`src/rtl/seg14_scroll_mux.sv`:
```
// rtl/seg14_scroll_mux.sv - multiplexed, scrolling 14-segment display bank driver
module seg14_scroll_mux #(
    parameter int NUM_DIGITS    = 12,
    parameter int MSG_LEN       = 16,
    parameter int DWELL         = 1,
    parameter int SCROLL_FRAMES = 64
) (
    input  logic                        clk,
    input  logic                        rst_n,
    input  logic                        wr_en,
    input  logic [$clog2(MSG_LEN)-1:0]  wr_addr,
    input  logic [5:0]                  wr_char,
    input  logic [$clog2(MSG_LEN):0]    msg_len,
    input  logic                        scroll_en,
    input  logic                        blank,
    output logic [NUM_DIGITS-1:0]       sel,
    output logic [13:0]                 segm,
    output logic                        frame_start
);

    localparam int AW = $clog2(MSG_LEN);
    localparam int LW = AW + 1;
    localparam int DW = $clog2(NUM_DIGITS);
    localparam int CW = $clog2(DWELL + 1);
    localparam int FW = $clog2(SCROLL_FRAMES + 1);
    // ofs + digit index stays below 2*MSG_LEN, one spare bit keeps the sum exact
    localparam int SW = LW + 1;

    localparam logic [5:0] CH_SPACE = 6'd37;

    logic [5:0]    buffer [MSG_LEN];
    logic [CW-1:0] dwell_cnt;
    logic [DW-1:0] digit_idx;
    logic [FW-1:0] frame_cnt;
    logic [AW-1:0] ofs;

    logic [LW-1:0] eff_len;
    logic          dwell_wrap;
    logic          digit_wrap;
    logic          frame_wrap;
    logic [SW-1:0] sum;
    logic [AW-1:0] rd_idx;
    logic [5:0]    disp_char;

    // Glyph table: bit 13..6 = a,b,c,d,e,f,g1,g2; bit 5..0 = h,i,j,k,l,m
    // (upper-left diag, upper centre, upper-right diag, lower-right diag,
    // lower centre, lower-left diag). Unassigned codes render as space.
    function automatic logic [13:0] glyph_of(input logic [5:0] c);
        logic [13:0] g;
        case (c)
            6'd0:    g = 14'b11111100_001001;
            6'd1:    g = 14'b01100000_001000;
            6'd2:    g = 14'b11011011_000000;
            6'd3:    g = 14'b11110001_000000;
            6'd4:    g = 14'b01100111_000000;
            6'd5:    g = 14'b10110111_000000;
            6'd6:    g = 14'b10111111_000000;
            6'd7:    g = 14'b11100000_000000;
            6'd8:    g = 14'b11111111_000000;
            6'd9:    g = 14'b11110111_000000;
            6'd10:   g = 14'b11101111_000000; // A
            6'd11:   g = 14'b11110001_010010; // B
            6'd12:   g = 14'b10011100_000000; // C
            6'd13:   g = 14'b11110000_010010; // D
            6'd14:   g = 14'b10011110_000000; // E
            6'd15:   g = 14'b10001110_000000; // F
            6'd16:   g = 14'b10111101_000000; // G
            6'd17:   g = 14'b01101111_000000; // H
            6'd18:   g = 14'b10010000_010010; // I
            6'd19:   g = 14'b01111000_000000; // J
            6'd20:   g = 14'b00001110_001100; // K
            6'd21:   g = 14'b00011100_000000; // L
            6'd22:   g = 14'b01101100_101000; // M
            6'd23:   g = 14'b01101100_100100; // N
            6'd24:   g = 14'b11111100_000000; // O
            6'd25:   g = 14'b11001111_000000; // P
            6'd26:   g = 14'b11111100_000100; // Q
            6'd27:   g = 14'b11001111_000100; // R
            6'd28:   g = 14'b10110111_000000; // S
            6'd29:   g = 14'b10000000_010010; // T
            6'd30:   g = 14'b01111100_000000; // U
            6'd31:   g = 14'b00001100_001001; // V
            6'd32:   g = 14'b01101100_000101; // W
            6'd33:   g = 14'b00000000_101101; // X
            6'd34:   g = 14'b00000000_101010; // Y
            6'd35:   g = 14'b10010000_001001; // Z
            6'd36:   g = 14'b11101100_100100; // N-tilde: N with a top bar
            default: g = 14'b00000000_000000; // space and unused codes
        endcase
        return g;
    endfunction

    // Clamp the requested message length to the physical buffer depth
    always_comb begin
        eff_len = msg_len;
        if (msg_len > LW'(MSG_LEN)) begin
            eff_len = LW'(MSG_LEN);
        end
    end

    assign dwell_wrap = (dwell_cnt == CW'(DWELL - 1));
    assign digit_wrap = dwell_wrap && (digit_idx == DW'(NUM_DIGITS - 1));
    assign frame_wrap = digit_wrap && (frame_cnt == FW'(SCROLL_FRAMES - 1));

    // Character buffer: cleared to space on reset, out-of-range writes dropped
    always_ff @(posedge clk or negedge rst_n) begin
        if (!rst_n) begin
            for (int i = 0; i < MSG_LEN; i++) begin
                buffer[i] <= CH_SPACE;
            end
        end else if (wr_en && (LW'(wr_addr) < LW'(MSG_LEN))) begin
            buffer[wr_addr] <= wr_char;
        end
    end

    // Free-running scan: dwell -> digit -> frame, each advancing on the wrap of the one below
    always_ff @(posedge clk or negedge rst_n) begin
        if (!rst_n) begin
            dwell_cnt <= '0;
            digit_idx <= '0;
            frame_cnt <= '0;
        end else begin
            dwell_cnt <= dwell_wrap ? '0 : dwell_cnt + CW'(1);
            if (dwell_wrap) begin
                digit_idx <= digit_wrap ? '0 : digit_idx + DW'(1);
            end
            if (digit_wrap) begin
                frame_cnt <= frame_wrap ? '0 : frame_cnt + FW'(1);
            end
        end
    end

    // Scroll offset: steps only as digit_idx returns to 0, so a frame never mixes offsets
    always_ff @(posedge clk or negedge rst_n) begin
        if (!rst_n) begin
            ofs <= '0;
        end else if (!scroll_en || (LW'(ofs) >= eff_len)) begin
            ofs <= '0;
        end else if (frame_wrap) begin
            ofs <= ((LW'(ofs) + LW'(1)) >= eff_len) ? '0 : ofs + AW'(1);
        end
    end

    // Pick the character for the digit being scanned this cycle
    always_comb begin
        sum       = '0;
        rd_idx    = '0;
        disp_char = CH_SPACE;
        if (eff_len != '0) begin
            if (scroll_en) begin
                sum    = SW'(ofs) + SW'(digit_idx);
                rd_idx = AW'(sum % SW'(eff_len));
            end else begin
                rd_idx = AW'(digit_idx);
            end
            if (scroll_en || (LW'(digit_idx) < eff_len)) begin
                disp_char = buffer[rd_idx];
            end
        end
    end

    // Registered pad drive; frame_start marks the scan position, so it keeps ticking while blanked
    always_ff @(posedge clk or negedge rst_n) begin
        if (!rst_n) begin
            sel         <= '0;
            segm        <= '0;
            frame_start <= 1'b0;
        end else begin
            frame_start <= (digit_idx == '0) && (dwell_cnt == '0);
            if (blank) begin
                sel  <= '0;
                segm <= '0;
            end else begin
                sel  <= NUM_DIGITS'(1) << digit_idx;
                segm <= glyph_of(disp_char);
            end
        end
    end

endmodule
```
`config.mk`:
```
export PLATFORM = ihp-sg13g2
export DESIGN_NAME = seg14_scroll_mux
export DESIGN_NICKNAME = d
export VERILOG_FILES = /design/src/rtl/seg14_scroll_mux.sv
export SDC_FILE = /design/constraint.sdc
export NUM_CORES = 1
export LEC_CHECK = 0
export BUFFER_PORTS_ARGS = -buffer_cell sg13g2_buf_2
export CORE_ASPECT_RATIO = 1.25
export CORE_MARGIN = 20
export CORE_UTILIZATION = 50
export DETAILED_ROUTE_END_ITERATION = 7
export GPL_TIMING_DRIVEN = 0
export PLACE_DENSITY_LB_ADDON = 0.08
export SLEW_MARGIN = 40
export SYNTH_ARGS = -nofsm -noshare
export SYNTH_HDL_FRONTEND = slang
export SYNTH_SLANG_ARGS = --single-unit
```
`constraint.sdc`:
```
create_clock -name clk -period 5.29 [get_ports clk]
set_input_delay 0.529 -clock clk [delete_from_list [all_inputs] [get_ports clk]]
set_output_delay 0.529 -clock clk [all_outputs]
set_load 0.01 [all_outputs]
```
`ihp-sg13g2_excerpts/config.mk`:
```
# From ihp-sg13g2/config.mk (excerpt)
# A value set with ?= is a default, which the design's own settings replace.
export DONT_USE_CELLS += \
sg13g2_lgcp_1 \
sg13g2_sighold \
sg13g2_slgcp_1 \
sg13g2_dfrbp_2
export IO_PLACER_V ?= Metal2
export IO_PLACER_H ?= Metal3
export MIN_ROUTING_LAYER    ?= Metal2
export MAX_ROUTING_LAYER    ?= Metal5
```
`ihp-sg13g2_excerpts/tech.lef`:
```
# From ihp-sg13g2/lef/sg13g2_tech.lef (excerpt)
LAYER Metal1
  TYPE ROUTING ;
  DIRECTION HORIZONTAL ;
  PITCH 0.42 ;
  WIDTH 0.16 ;
END Metal1
LAYER Metal2
  TYPE ROUTING ;
  DIRECTION VERTICAL ;
  PITCH 0.48 ;
  WIDTH 0.20 ;
END Metal2
LAYER Metal3
  TYPE ROUTING ;
  DIRECTION HORIZONTAL ;
  PITCH 0.42 ;
  WIDTH 0.20 ;
END Metal3
LAYER Metal4
  TYPE ROUTING ;
  DIRECTION VERTICAL ;
  PITCH 0.48 ;
  WIDTH 0.20 ;
END Metal4
LAYER Metal5
  TYPE ROUTING ;
  DIRECTION HORIZONTAL ;
  PITCH 0.42 ;
  WIDTH 0.20 ;
END Metal5
# From ihp-sg13g2/lef/sg13g2_stdcell.lef (excerpt)
SITE CoreSite
  CLASS CORE ;
  SIZE 0.48 BY 3.78 ;
END CoreSite
```
`ihp-sg13g2_excerpts/setRC.tcl`:
```
# From ihp-sg13g2/setRC.tcl (excerpt)
# kohm/um and pF/um, for estimates until the routed wires are extracted.
set_layer_rc -layer Metal2 -resistance 2.53519E-03 -capacitance 1.69121E-04
set_layer_rc -layer Metal3 -resistance 1.54329E-03 -capacitance 1.82832E-04
set_layer_rc -layer Metal4 -resistance 6.31424E-04 -capacitance 1.66454E-04
set_layer_rc -layer Metal5 -resistance 6.84051E-04 -capacitance 8.57431E-05
set_wire_rc -signal -resistance 2.07259E-03 -capacitance 1.73072E-04
set_wire_rc -clock -resistance 2.48603E-03 -capacitance 1.44812E-04
```
`ihp-sg13g2_excerpts/cells.lib`:
```
/* An excerpt, not the whole library; the values are those that the flow read. It holds, for a
   selection of cell families, the type with the most instances after synthesis of the first run. It
   also covers part of the worst setup path after layout of the first run. Delay tables are given
   for some arcs of that path, cut to the rows and columns near its slews and loads. Where several
   tables fit an arc's edges, the slowest sets its delay; tables that set no delay on this path are
   left out. The other tables are samples, cut to their first index points. Everything else is left
   out. */
/* ihp-sg13g2/lib/sg13g2_stdcell_typ_1p20V_25C.lib */
library (sg13g2_stdcell_typ_1p20V_25C) {
  delay_model : table_lookup;
  capacitive_load_unit (1,pf);
  leakage_power_unit : "1pW";
  time_unit : "1ns";
  voltage_unit : "1V";
  nom_temperature : 25;
  nom_voltage : 1.2;
  operating_conditions (sg13g2_stdcell_typ_1p20V_25C) {
    process : 1;
    temperature : 25;
    voltage : 1.2;
  }
  lu_table_template (TIMING_DELAY_7x7ds1) {
    variable_1 : input_net_transition;
    variable_2 : total_output_net_capacitance;
  }
  power_lut_template (passive_POWER_7x1ds1) {
    variable_1 : input_transition_time;
  }
  cell (sg13g2_a221oi_1) {
    area : 14.5152;
    pin (Y) {
      direction : "output";
      function : "!((A1*A2)+(B1*B2)+C1)";
      max_capacitance : 0.3;
      timing () {
        related_pin : "A2";
        timing_sense : negative_unate;
        timing_type : combinational;
        when : "(A1 * B1 * !B2 * !C1)";
        cell_rise (TIMING_DELAY_7x7ds1) {
          index_1 ("0.0186, 0.0966, 0.174");
          index_2 ("0.001, 0.0234");
          values ( \
            "0.118621, 0.318279", \
            "0.148888, 0.349803", \
            "0.16945, 0.373222" \
          );
        }
      }
    }
    pin (A1) {
      direction : "input";
      capacitance : 0.00296655;
    }
    pin (A2) {
      direction : "input";
      capacitance : 0.00300247;
    }
    pin (B1) {
      direction : "input";
      capacitance : 0.00292453;
    }
    pin (B2) {
      direction : "input";
      capacitance : 0.00302059;
    }
    pin (C1) {
      direction : "input";
      capacitance : 0.0028559;
    }
  }
  cell (sg13g2_buf_8) {
    area : 23.5872;
    pin (X) {
      direction : "output";
      function : "A";
      max_capacitance : 2.4;
      timing () {
        related_pin : "A";
        timing_sense : positive_unate;
        timing_type : combinational;
        cell_fall (TIMING_DELAY_7x7ds1) {
          index_1 ("0.0186, 0.0966, 0.174, 0.3294");
          index_2 ("0.001, 0.1872");
          values ( \
            "0.0630408, 0.128584", \
            "0.100198, 0.166951", \
            "0.124937, 0.193854", \
            "0.160674, 0.234479" \
          );
        }
      }
    }
    pin (A) {
      direction : "input";
      capacitance : 0.00856578;
    }
  }
  cell (sg13g2_dfrbpq_1) {
    area : 48.9888;
    cell_leakage_power : 510.516;
    pin (Q) {
      direction : "output";
      function : "IQ";
      max_capacitance : 0.3;
      timing () {
        related_pin : "CLK";
        timing_sense : non_unate;
        timing_type : rising_edge;
        cell_fall (TIMING_DELAY_7x7ds1) {
          index_1 ("0.0186, 0.0966");
          index_2 ("0.001, 0.0234");
          values ( \
            "0.154285, 0.209118", \
            "0.191894, 0.246853" \
          );
        }
      }
    }
    pin (CLK) {
      direction : "input";
      capacitance : 0.00276968;
      internal_power () {
        rise_power (passive_POWER_7x1ds1) {
          index_1 ("0.0186, 0.0966, 0.174");
          values ( \
            "0.0110468, 0.0106605, 0.0106869" \
          );
        }
      }
    }
    pin (D) {
      direction : "input";
      capacitance : 0.00141962;
    }
    pin (RESET_B) {
      direction : "input";
      capacitance : 0.00508666;
    }
    ff (IQ,IQN) {
      clear : "RESET_B'";
      clocked_on : "CLK";
      next_state : "D";
    }
  }
  cell (sg13g2_nand2_1) {
    area : 7.2576;
    cell_leakage_power : 81.2456;
    pin (Y) {
      direction : "output";
      function : "!(A*B)";
      max_capacitance : 0.3;
    }
    pin (A) {
      direction : "input";
      capacitance : 0.00288593;
    }
    pin (B) {
      direction : "input";
      capacitance : 0.00297812;
    }
  }
  cell (sg13g2_nand4_1) {
    area : 10.8864;
    pin (Y) {
      direction : "output";
      function : "!(A*B*C*D)";
      max_capacitance : 0.3;
      timing () {
        related_pin : "C";
        timing_sense : negative_unate;
        timing_type : combinational;
        cell_rise (TIMING_DELAY_7x7ds1) {
          index_1 ("0.0966, 0.174, 0.3294");
          index_2 ("0.001, 0.0234");
          values ( \
            "0.06469, 0.141592", \
            "0.0828102, 0.177369", \
            "0.107008, 0.234149" \
          );
        }
      }
    }
    pin (A) {
      direction : "input";
      capacitance : 0.00287103;
    }
    pin (B) {
      direction : "input";
      capacitance : 0.00301034;
    }
    pin (C) {
      direction : "input";
      capacitance : 0.00302907;
    }
    pin (D) {
      direction : "input";
      capacitance : 0.00299934;
    }
  }
  cell (sg13g2_nor4_1) {
    area : 10.8864;
    pin (Y) {
      direction : "output";
      function : "!(A+B+C+D)";
      max_capacitance : 0.3;
      timing () {
        related_pin : "B";
        timing_sense : negative_unate;
        timing_type : combinational;
        cell_rise (TIMING_DELAY_7x7ds1) {
          index_1 ("0.0186, 0.0966, 0.174");
          index_2 ("0.001, 0.0234");
          values ( \
            "0.110973, 0.377816", \
            "0.136035, 0.404107", \
            "0.152795, 0.425111" \
          );
        }
      }
    }
    pin (A) {
      direction : "input";
      capacitance : 0.00298675;
    }
    pin (B) {
      direction : "input";
      capacitance : 0.003003;
    }
    pin (C) {
      direction : "input";
      capacitance : 0.00297233;
    }
    pin (D) {
      direction : "input";
      capacitance : 0.00283259;
    }
  }
  cell (sg13g2_o21ai_1) {
    area : 9.072;
    cell_leakage_power : 126.64;
    pin (Y) {
      direction : "output";
      function : "!((A1+A2)*B1)";
      max_capacitance : 0.3;
      timing () {
        related_pin : "A2";
        timing_sense : negative_unate;
        timing_type : combinational;
        cell_fall (TIMING_DELAY_7x7ds1) {
          index_1 ("0.0966, 0.174");
          index_2 ("0.001, 0.0234");
          values ( \
            "0.0625656, 0.168741", \
            "0.0752713, 0.197652" \
          );
        }
      }
    }
    pin (A1) {
      direction : "input";
      capacitance : 0.00337155;
    }
    pin (A2) {
      direction : "input";
      capacitance : 0.0033406;
    }
    pin (B1) {
      direction : "input";
      capacitance : 0.00320963;
    }
  }
}
```
# Use of the excerpt's cells after synthesis of the first run
# synth_cells_by_type
cell_type	n	total_area_um2
dfrbpq_1	138	6760.5
nand2_1	103	747.5
o21ai_1	91	825.6
a221oi_1	42	609.6
nand4_1	26	283.0
nor4_1	10	108.9
buf_8	4	94.3
other types (30)	706	7586.8
all cells	1120	17016.3

# Worst setup path after layout of the first run, arc by arc
# With extracted wires. A load is pins plus wire; the timer also models wire resistance, so a delay can differ from the table's value at that load.
# layout_path_start
path_kind	register to register
launch_clock_arrival_ns	0.3616
# layout_arcs
cell_type	pins	edges	wire_delay_in_ns	in_slew_ns	load_cap_pF	arc_delay_ns	out_arrival_ns
dfrbpq_1	CLK to Q	rise to fall	0.0000	0.0322	0.0108	0.1847	0.5463
buf_8	A to X	fall to fall	0.0002	0.0416	0.0108	0.0774	0.6239
buf_2	A to X	fall to fall	0.0001	0.0204	0.0414	0.1155	0.7395
a22oi_1	B1 to Y	fall to rise	0.0007	0.0756	0.0129	0.1516	0.8917
o21ai_1	A2 to Y	rise to fall	0.0001	0.1450	0.0135	0.1355	1.0273
buf_8	A to X	fall to fall	0.0001	0.1017	0.0105	0.1052	1.1326
buf_2	A to X	fall to fall	0.0000	0.0226	0.0387	0.1131	1.2458
a21oi_2	A2 to Y	fall to rise	0.0004	0.0714	0.0181	0.1214	1.3675
a221oi_1	B1 to Y	rise to fall	0.0002	0.1020	0.0094	0.1188	1.4865
buf_4	A to X	fall to fall	0.0002	0.1004	0.0116	0.1085	1.5952
buf_2	A to X	fall to fall	0.0001	0.0265	0.0101	0.0769	1.6722
a221oi_1	A2 to Y	fall to rise	0.0001	0.0281	0.0123	0.2234	1.8957
[... 12 more ...]	n/a	n/a	n/a	n/a	n/a	n/a	n/a
buf_2	A to X	fall to fall	0.0001	0.0338	0.0455	0.1270	3.7569
a221oi_1	C1 to Y	fall to rise	0.0016	0.0824	0.0295	0.2982	4.0566
o21ai_1	B1 to Y	rise to fall	0.0012	0.4209	0.0055	0.1205	4.1783
nand4_1	C to Y	fall to rise	0.0001	0.1001	0.0072	0.0868	4.2652
or2_1	B to X	rise to rise	0.0001	0.0637	0.0048	0.0830	4.3483
buf_4	A to X	rise to rise	0.0000	0.0308	0.0167	0.0901	4.4384
buf_1	A to X	rise to rise	0.0002	0.0336	0.0391	0.1654	4.6041
buf_1	A to X	rise to rise	0.0005	0.1645	0.0146	0.1419	4.7465
buf_2	A to X	rise to rise	0.0000	0.0702	0.0400	0.1408	4.8874
nor3_1	A to Y	rise to fall	0.0004	0.0906	0.0036	0.0642	4.9519
nor4_1	B to Y	fall to rise	0.0000	0.0404	0.0048	0.1638	5.1157
a21oi_1	A1 to Y	rise to fall	0.0000	0.1425	0.0067	0.1098	5.2256
# layout_capture
t_arrival_ns	5.2257
required_ns	5.5224
path_slack_ns	0.2967

==> results of run 1 <==
[stage by stage]
step	cells	power, W	utilization	cell area [µm²]
final	1329	0.00360	0.601	19800
after global routing	1329	0.00373	0.601	19800
after CTS	1308	0.00358	0.594	19600
after detailed placement	1246	0.00229	0.546	18000
after global placement	1155	0.00226	0.526	17300
after floorplan	1120	0.00210	-	17000
[worst reg2reg max path, delay by kind of cell, from the launching register on]
family	cells	stage delay [ns]
compound gates	13	2.05
buf+inv	15	1.78
flops	1	0.18
simple gates	7	0.85
[cell usage in the layout, fill, tap and decap left out, types with 4 or more instances in the layout]
master,synthesis,routed
buf_2,31,76
xnor2_1,15,15
nor4_1,10,9
or3_1,12,12
nor4_2,3,4
mux4_1,13,13
a21o_1,24,24
nor3_1,26,26
nand2b_1,19,19
and4_1,13,13
nand4_1,26,26
a221oi_1,42,42
and2_1,26,26
a22oi_1,26,26
inv_1,55,65
buf_4,17,22
a21oi_1,73,72
nand3b_1,13,13
o21ai_1,91,91
nor2_1,87,87
buf_1,77,176
and3_1,29,29
nand2_1,103,102
buf_16,0,16
or2_1,16,16
dfrbpq_1,138,138
mux2_1,67,67
nor2b_1,7,7
buf_8,4,38
xor2_1,6,6
nand3_1,41,41
[worst paths after layout]
kind | startpoint | to | cells after the start | slack [ns]
setup / recovery | ofs[1] | segm[3] | 35 | 0.30
hold / removal | frame_cnt[6] | frame_cnt[6] | 1 | 0.27
setup reg to reg | ofs[1] | segm[3] | 35 | 0.30
hold reg to reg | frame_cnt[6] | frame_cnt[6] | 1 | 0.27
max in group asynchronous | rst_n | sel[6] | 5 | 4.11
min in group asynchronous | rst_n | ofs[2] | 2 | 0.60
[state kept, by name, summed over array words and instances (netlist names)]
register     flops
frame_start      1
sel             12
segm            14
digit_idx        4
ofs              4
buffer          96
frame_cnt        7
[area by class of cell]
type                       instances  area share
clock inverter                    10     0.00275
sequential                       138       0.341
multi-input combinational        798       0.444
buffer                           128      0.0592
clock buffer                      49      0.0759
inverter                          55      0.0151
timing repair buffer             151      0.0621
[routing by layer]
layer	part of all wire	wire (µm)
Metal5	0.0012	49
Metal4	0.076	3090
Metal3	0.40	16300
Metal2	0.52	21400
[where the power goes]
| part | internal (W) | switching, W | total (W) |
|---|---|---|---|
| sequential | 0.00165 | 0.0000608 | 0.00171 |
| clock | 0.000901 | 0.000389 | 0.00129 |
| combinational | 0.000266 | 0.000327 | 0.000594 |
[kinds of logic (layout without fill, tap and decap cells)]
| logic type | after synthesis | count (layout) | share of synthesized area |
|---|---|---|---|
| compound gates | 258 | 258 | 0.159 |
| mux | 80 | 80 | 0.101 |
| xor+xnor | 21 | 21 | 0.0179 |
| simple gates | 439 | 439 | 0.238 |
| flops | 138 | 138 | 0.397 |
| buf+inv | 184 | 393 | 0.0870 |
[what timing repair did]
action                                  in CTS  in global routing
gates resized for setup                      5                 12
setup buffers                                3                 22
endpoints found under the setup margin      12                 14
pin swaps                                    4                 20
==> results.ini, run 1 <==
[status]
status = complete, but fails checks
violations = fanout limit

[timing]
maxSlewHeadroom = 0.832
drv_fanout = 1
fin_crit_ns = 4.99
holdWs_ns = 0.274
finalHoldViolations = 0
setup_tns_ns = 0
finalSetupViolations = 0
fin_skew_ns = 0.0130
fin_ws_ns = 0.297
max_freq_mhz = 200
worst_slew_pin_slew_ns = 0.421
slew_violations = 0
finalCritPeriodShare = 0.944

[worst_setup_path]
crit_family = compound AO/OA/AOI/OAI gates
worst_path_max_delay_cell = a221oi_1
critPathLaunchType = flop
critPathCaptureType = flop
cp.required_ns = 5.52
arrival_ns = 5.23
critPathMaxStageDelay_ns = 0.30
critical_path_class = reg2reg
crit_fanout = 8
cp_num_buf_inv = 15

[global_route]
metal3_usage = 0.149
grt_pass1_vias = 8957
grt_max_degree = 17
antenna_found_initial = 0
grt_pass1_wl_um = 62700
use_metal2 = 0.289
top_usage_layer = Metal2
gr-usage-metal4 = 0.00727
grt_use_total = 0.107
grt_overflow = 0

[logic_synthesis]
yosysMostFrequentCell = dfrbpq_1
ys.flop_type = dfrbpq_1
synth_cells = 1120
synth_top_cell_area_share = 0.397
synth_area_per_cell_um2 = 15.2
ys_top_cells_by_count = dfrbpq_1, nand2_1, o21ai_1, nor2_1, buf_1
ys_types = 37
yosysTopAreaCell = dfrbpq_1
synth-seq-cells = 138
synth_area_leaders = dfrbpq_1, mux2_1, o21ai_1
ys_warn_count = 1
synth_nets = 1140
seq_area_frac_synth = 0.397
synth_area_um2 = 17000

[clock_tree]
cts_root_buf = buf_8
cts_buffers = 49
clk_latency_ns = 0.37
cts.clk_slew.worst_paths_ns = 0.03
cts_tree = done
clock_path_buffers = 3
cts.sinks = 138
h-tree-depth = 5
cts-hold-fix-buffers = 0

[floorplanning]
rows = 53
die_w_um = 205
start_util = 0.516
n_tap_cell = 0
die_h_um = 246
coreArea_um2 = 33000
ios = 47
die-area_um2 = 50500

[drt]
drc = 0
drt_iter0_drc = 675
via_per_inst = 7.04
first_pass_iters = 5
vias = 9360
wl_per_cell_um = 30.8
wl_um = 40900
postRouteAntennaNets = 0

[pwr]
p_leak_nw = 943
irDropWorstVdd_uv = 2550
power_density_nw_per_um2 = 181

[place]
dp_hpwl_um = 31800
pre_cts_ws_ns = -0.405
portBuffers = 35
place.gp.congestion = 0.499

[layout]
num_antenna_cells = 0
final-seq-area_um2 = 6760
syn_to_final_growth_pct = 16.5
fillerInstances = 1769
nNetsFinal = 1341
multiInputGateArea_um2 = 8800
drive_gt1_frac = 0.124

[worst_hold_path]
hp-class = reg2reg

[flow_run]
maxCapViolations = 0

Power figures use the tool's default switching activity.
==> inputs of run 2 (changes only) <==
--- a/config.mk
+++ b/config.mk
@@ -5,7 +5,7 @@
 export SDC_FILE = /design/constraint.sdc
 export NUM_CORES = 1
 export LEC_CHECK = 0
-export BUFFER_PORTS_ARGS = -buffer_cell sg13g2_buf_2
+export BUFFER_PORTS_ARGS = -buffer_cell sg13g2_buf_4
 export CORE_ASPECT_RATIO = 1.25
 export CORE_MARGIN = 20
 export CORE_UTILIZATION = 50
==> results.ini, run 2 (synthesis results as in run 1) <==
[status]
status = complete, but fails checks  ; unchanged
violations = fanout limit  ; unchanged

[layout]
final-seq-area_um2 = 6760  ; unchanged
fillerInstances = 1770  ; was 1,769
reg.largest.list = buffer: 96 flops, segm: 14 flops, sel: 12 flops  ; unchanged
multiInputGateArea_um2 = 8800  ; unchanged
largest_reg_flops = 96  ; unchanged
layout_commonest_cell = buf_1  ; unchanged
nNetsFinal = 1342  ; was 1,341
regMostFlops = buffer  ; unchanged
fin_cells = 1330  ; was 1,329
syn_to_final_growth_pct = 17.7  ; was 16.5%
drive_gt1_frac = 0.124  ; about the same
num_antenna_cells = 0  ; unchanged
final_cell_mix = buf_1, dfrbpq_1, nand2_1  ; unchanged

[worst_setup_path]
arrival_ns = 5.21  ; was 5.23 ns
critPathLaunchType = flop  ; unchanged
critPathMaxStageDelay_ns = 0.23  ; was 0.30 ns
critical_path_class = reg2reg  ; unchanged
worst_path_max_delay_cell = nand3_1  ; was a221oi_1
crit_top_cell = buf_4
crit_fanout = 8  ; unchanged
critPathCaptureType = flop  ; unchanged
cp.required_ns = 5.51  ; was 5.52 ns

[timing]
setup_tns_ns = 0  ; unchanged
finalSetupViolations = 0  ; unchanged
fin_crit_ns = 4.99  ; about the same
worst_slew_pin_slew_ns = 0.393  ; was 0.421 ns
finalCritPeriodShare = 0.943  ; was 0.944
slew_violations = 0  ; unchanged
fin_skew_ns = 0.00814  ; was 0.0130 ns
maxSlewHeadroom = 0.843  ; was 0.832
finalHoldViolations = 0  ; unchanged
drv_fanout = 1  ; unchanged
max_freq_mhz = 201  ; was 200 MHz
fin_ws_ns = 0.303  ; was 0.297 ns

[floorplanning]
coreArea_um2 = 33000  ; unchanged
ios = 47  ; unchanged
die_h_um = 246  ; unchanged
die_w_um = 205  ; unchanged
n_tap_cell = 0  ; unchanged
rows = 53  ; unchanged
start_util = 0.516  ; unchanged
die-area_um2 = 50500  ; unchanged

[drt]
wl_per_cell_um = 31.2  ; was 30.8 µm
wl_um = 41500  ; was 40,900 µm
first_pass_iters = 5  ; unchanged
postRouteAntennaNets = 0  ; unchanged
drc = 0  ; unchanged
drt_iter0_drc = 713  ; was 675
via_per_inst = 6.94  ; was 7.04
vias = 9234  ; was 9,360

[pwr]
internal-power_w = 0.00283  ; was 0.00282 W
p_comb_frac = 0.167  ; was 0.165
irDropWorstVdd_uv = 3420  ; was 2550 µV
p_sw_w = 0.000799  ; was 0.000777 W
p_sw_frac = 0.220  ; was 0.216
power_density_nw_per_um2 = 181  ; about the same
p_seq_frac = 0.472  ; was 0.476
clkPwrFrac = 0.361  ; was 0.359
p_leak_nw = 933  ; was 943 nW

[global_route]
antenna_found_initial = 0  ; unchanged
grt_overflow = 0  ; unchanged
grt_use_total = 0.109  ; was 0.107
grt_pass1_vias = 8992  ; was 8,957
grt_pass1_wl_um = 63500  ; was 62,700 µm
grt_max_degree = 17  ; unchanged

[clock_tree]
cts.sinks = 138  ; unchanged
cts_tree = done  ; unchanged
clk_latency_ns = 0.37  ; about the same
h-tree-depth = 5  ; unchanged
cts_buffers = 49  ; unchanged
cts.clk_slew.worst_paths_ns = 0.03  ; about the same
clock_path_buffers = 3  ; unchanged
cts-hold-fix-buffers = 0  ; unchanged
cts_root_buf = buf_8  ; unchanged

[place]
pre_cts_ws_ns = -0.412  ; was -0.405 ns
dp_cells = 1245  ; was 1,246
dp_hpwl_um = 31900  ; was 31,800 µm
place.gp.congestion = 0.497  ; was 0.499
portBuffers = 35  ; unchanged

[flow_run]
maxCapViolations = 0  ; unchanged

[worst_hold_path]
hp-class = reg2reg  ; unchanged

==> run 2: cell type report <==
type	count	area share
buffer	128	0.0598
clock buffer	49	0.0751
clock inverter	10	0.00272
inverter	55	0.0149
multi-input combinational	798	0.439
sequential	138	0.338
timing repair buffer	152	0.0706
==> run 2: layer usage <==
metal	share of wire	vias up	wire length [µm]	track usage
Metal3	0.40	418	16800	0.152
Metal4	0.086	10	3580	0.00891
Metal2	0.51	4317	21100	0.291
Metal5	0.0012	-	50	0
Metal1	-	4489	-	-
==> run 2: worst max-delay path: cells and delay by family (launching register included) <==
kind                   cells  cell delay (ns)
AO/OA/AOI/OAI              9             1.18
buffers and inverters     18             2.06
flip-flops                 1             0.18
multiplexers               1             0.20
AND/OR/NAND/NOR           10             1.24
==> run 2: power groups by stage <==
stage	registers [W]	logic, W	clock network [W]
5_1_grt	0.00173	0.000663	0.00137
6_report	0.00171	0.000606	0.00131
4_1_cts	0.00171	0.000587	0.00132
3_5_place_dp	0.00172	0.000581	0
2_1_floorplan	0.00171	0.000396	0
3_3_place_gp	0.00172	0.000551	0
==> run 2: stage by stage <==
step                      utilization  area [µm²]  power, W  hold slack [ns]
final                           0.607       20000   0.00363            0.272
after global routing            0.607       20000   0.00376            0.275
after CTS                       0.600       19800   0.00362            0.272
after detailed placement        0.551       18200   0.00230            0.267
after global placement          0.531       17500   0.00227            0.264
after floorplan                     -       17000   0.00210            0.255
==> run 2: what timing repair did <==
item / CTS / global route
pin swaps: 2 / 18
endpoints found under the setup margin: 12 / 14
resized for setup: 5 / 17
setup buffers: 5 / 22
==> run 2: final timing paths <==
check / startpoint / endpoint / slack (ns) / cells after the start
worst max-delay path: ofs[1] / segm[3] / 0.30 / 38
worst min-delay path: frame_cnt[6] / frame_cnt[6] / 0.27 / 1
worst max register to register: ofs[1] / segm[3] / 0.30 / 38
worst min register to register: frame_cnt[6] / frame_cnt[6] / 0.27 / 1
max in group asynchronous: rst_n / buffer[54] / 3.67 / 6
min in group asynchronous: rst_n / buffer[93] / 0.70 / 3
==> inputs of run 3 (changes only) <==
==> constraint.sdc (replaced) <==
create_clock -name clk -period 4.6 [get_ports clk]
set_input_delay 0.46 -clock clk [delete_from_list [all_inputs] [get_ports clk]]
set_output_delay 0.46 -clock clk [all_outputs]
set_load 0.01 [all_outputs]
==> results.ini, run 3 (synthesis results as in run 1) <==
[drt]
postRouteAntennaNets = 0  ; unchanged
drt_iter0_drc = 887  ; was 713
wl_um = 43800  ; was 41,500 µm
vias = 9901  ; was 9,234
wl_per_cell_um = 30.3  ; was 31.2 µm
first_pass_iters = 4  ; was 5
drc = 0  ; unchanged
via_per_inst = 6.85  ; was 6.94

[layout]
nNetsFinal = 1458  ; was 1,342
reg.largest.list = buffer: 96 flops, segm: 14 flops, sel: 12 flops  ; unchanged
regMostFlops = buffer  ; unchanged
syn_to_final_growth_pct = 26.4  ; was 17.7%
final_cell_mix = buf_1, dfrbpq_1, nand2_1  ; unchanged
drive_gt1_frac = 0.153  ; was 0.124
num_antenna_cells = 0  ; unchanged
design_area_um2 = 21500  ; was 20,000 µm²
layout_commonest_cell = buf_1  ; unchanged
largest_reg_flops = 96  ; unchanged
fillerInstances = 1691  ; was 1,770

[clock_tree]
cts_tree = done  ; unchanged
cts.sinks = 138  ; unchanged
cts_root_buf = buf_8  ; unchanged
h-tree-depth = 5  ; unchanged
cts.clk_slew.worst_paths_ns = 0.03  ; about the same
cts_buffers = 49  ; unchanged
clock_path_buffers = 3  ; unchanged
clk_latency_ns = 0.37  ; about the same

[status]
status = complete, but fails checks  ; unchanged
violations = fanout limit  ; unchanged

[worst_setup_path]
r2r_slack_ns = 0.21  ; was 0.30 ns
crit_family = compound AO/OA/AOI/OAI gates  ; was buffers and inverters
critPathLaunchType = flop  ; unchanged
arrival_ns = 4.62  ; was 5.21 ns
cp_num_buf_inv = 15  ; was 18
crit_fanout = 8  ; unchanged
critical_path_class = reg2reg  ; unchanged
cp-startpoint = ofs[1]  ; unchanged
critPathMaxStageDelay_ns = 0.32  ; was 0.23 ns
worst_path_max_delay_cell = a221oi_1  ; was nand3_1
cp.required_ns = 4.83  ; was 5.51 ns
critPathCaptureType = flop  ; unchanged
reg2regPathDepth = 33  ; was 38
timing.rr.end = segm[5]  ; was segm[3]
r2r-start = ofs[1]  ; unchanged

[worst_hold_path]
hold_path_depth = 2  ; was 1
hp-start = blank  ; was frame_cnt[6]
worstHoldEndpoint = sel[11]  ; was frame_cnt[6]
hp-class = in2reg  ; was reg2reg

[global_route]
grt_overflow = 0  ; unchanged
grt_use_total = 0.112  ; was 0.109
grt_max_degree = 17  ; unchanged
grt_pass1_wl_um = 65100  ; was 63,500 µm
grt_pass1_vias = 9194  ; was 8,992
antenna_found_initial = 0  ; unchanged

[timing]
worst_slew_pin_slew_ns = 0.354  ; was 0.393 ns
max_freq_mhz = 228  ; was 201 MHz
finalCritPeriodShare = 0.955  ; was 0.943
fin_crit_ns = 4.39  ; was 4.99 ns
finalSetupViolations = 0  ; unchanged
fin_skew_ns = 0.00727  ; was 0.00814 ns
rsz0062_at_grt = true
maxSlewHeadroom = 0.859  ; was 0.843
holdWs_ns = 0.233  ; was 0.272 ns
drv_fanout = 1  ; unchanged
slew_violations = 0  ; unchanged
setup_tns_ns = 0  ; unchanged
finalHoldViolations = 0  ; unchanged

[place]
dpl_cell_area_um2 = 18200  ; unchanged
dp_hpwl_um = 31900  ; unchanged
portBuffers = 35  ; unchanged
place.gp.congestion = 0.497  ; unchanged

[floorplanning]
n_tap_cell = 0  ; unchanged
die-area_um2 = 50500  ; unchanged
start_util = 0.516  ; unchanged
ios = 47  ; unchanged
die_h_um = 246  ; unchanged
rows = 53  ; unchanged
die_w_um = 205  ; unchanged
coreArea_um2 = 33000  ; unchanged

[pwr]
power_density_nw_per_um2 = 200  ; was 181 nW/µm²
p_leak_nw = 868  ; was 933 nW
irDropWorstVdd_uv = 5290  ; was 3420 µV

[flow_run]
maxCapViolations = 0  ; unchanged

-- run 3: per-layer routing --
| metal | vias up | wire, µm | global-route usage |
|---|---|---|---|
| Metal1 | 4727 | - | - |
| Metal2 | 4640 | 22000 | 0.300 |
| Metal3 | 520 | 17300 | 0.154 |
| Metal4 | 14 | 4500 | 0.00856 |
| Metal5 | - | 55 | 0 |
-- run 3: area by class of cell --
type | instances | area, µm² | share of cell area
Buffer | 110 | 1180 | 0.0548
Clock buffer | 49 | 1500 | 0.0699
Clock inverter | 10 | 54.4 | 0.00253
Inverter | 55 | 299 | 0.0139
Multi-Input combinational cell | 798 | 8910 | 0.414
Sequential cell | 138 | 6760 | 0.315
Timing Repair Buffer | 286 | 2790 | 0.130
-- run 3: power by group --
part           internal [W]  switching, W
Sequential          0.00190     0.0000714
Clock               0.00104      0.000473
Combinational      0.000414      0.000417
-- run 3: what timing repair did --
action | in CTS | in global routing
hold buffers | 0 | 0
setup buffers | 73 | 96
gates resized for setup | 47 | 77
pin swaps | 32 | 64
endpoints found under the setup margin | 14 | 14
cloned | 0 | 0
-- run 3: per-stage QoR --
step	setup WS, ns	cells	power [W]	utilization
6_report	0.209	1446	0.00431	0.652
4_1_cts	0.00227	1372	0.00420	0.620
3_5_place_dp	-1.05	1245	0.00265	0.551
2_1_floorplan	0.506	1120	0.00242	-
5_1_grt	-0.0933	1446	0.00446	0.652
3_3_place_gp	-0.441	1155	0.00261	0.531
-- run 3: how the worst max path moves through the flow --
stage | endpoint | slack [ns] | depth (start not counted)
6_report | segm[5] | 0.21 | 33
5_1_grt | segm[13] | -0.09 | 33
4_1_cts | segm[8] | 0.002 | 35
3_5_place_dp | segm[2] | -1.05 | 36
3_3_place_gp | segm[2] | -0.44 | 28
2_1_floorplan | segm[2] | 0.51 | 29
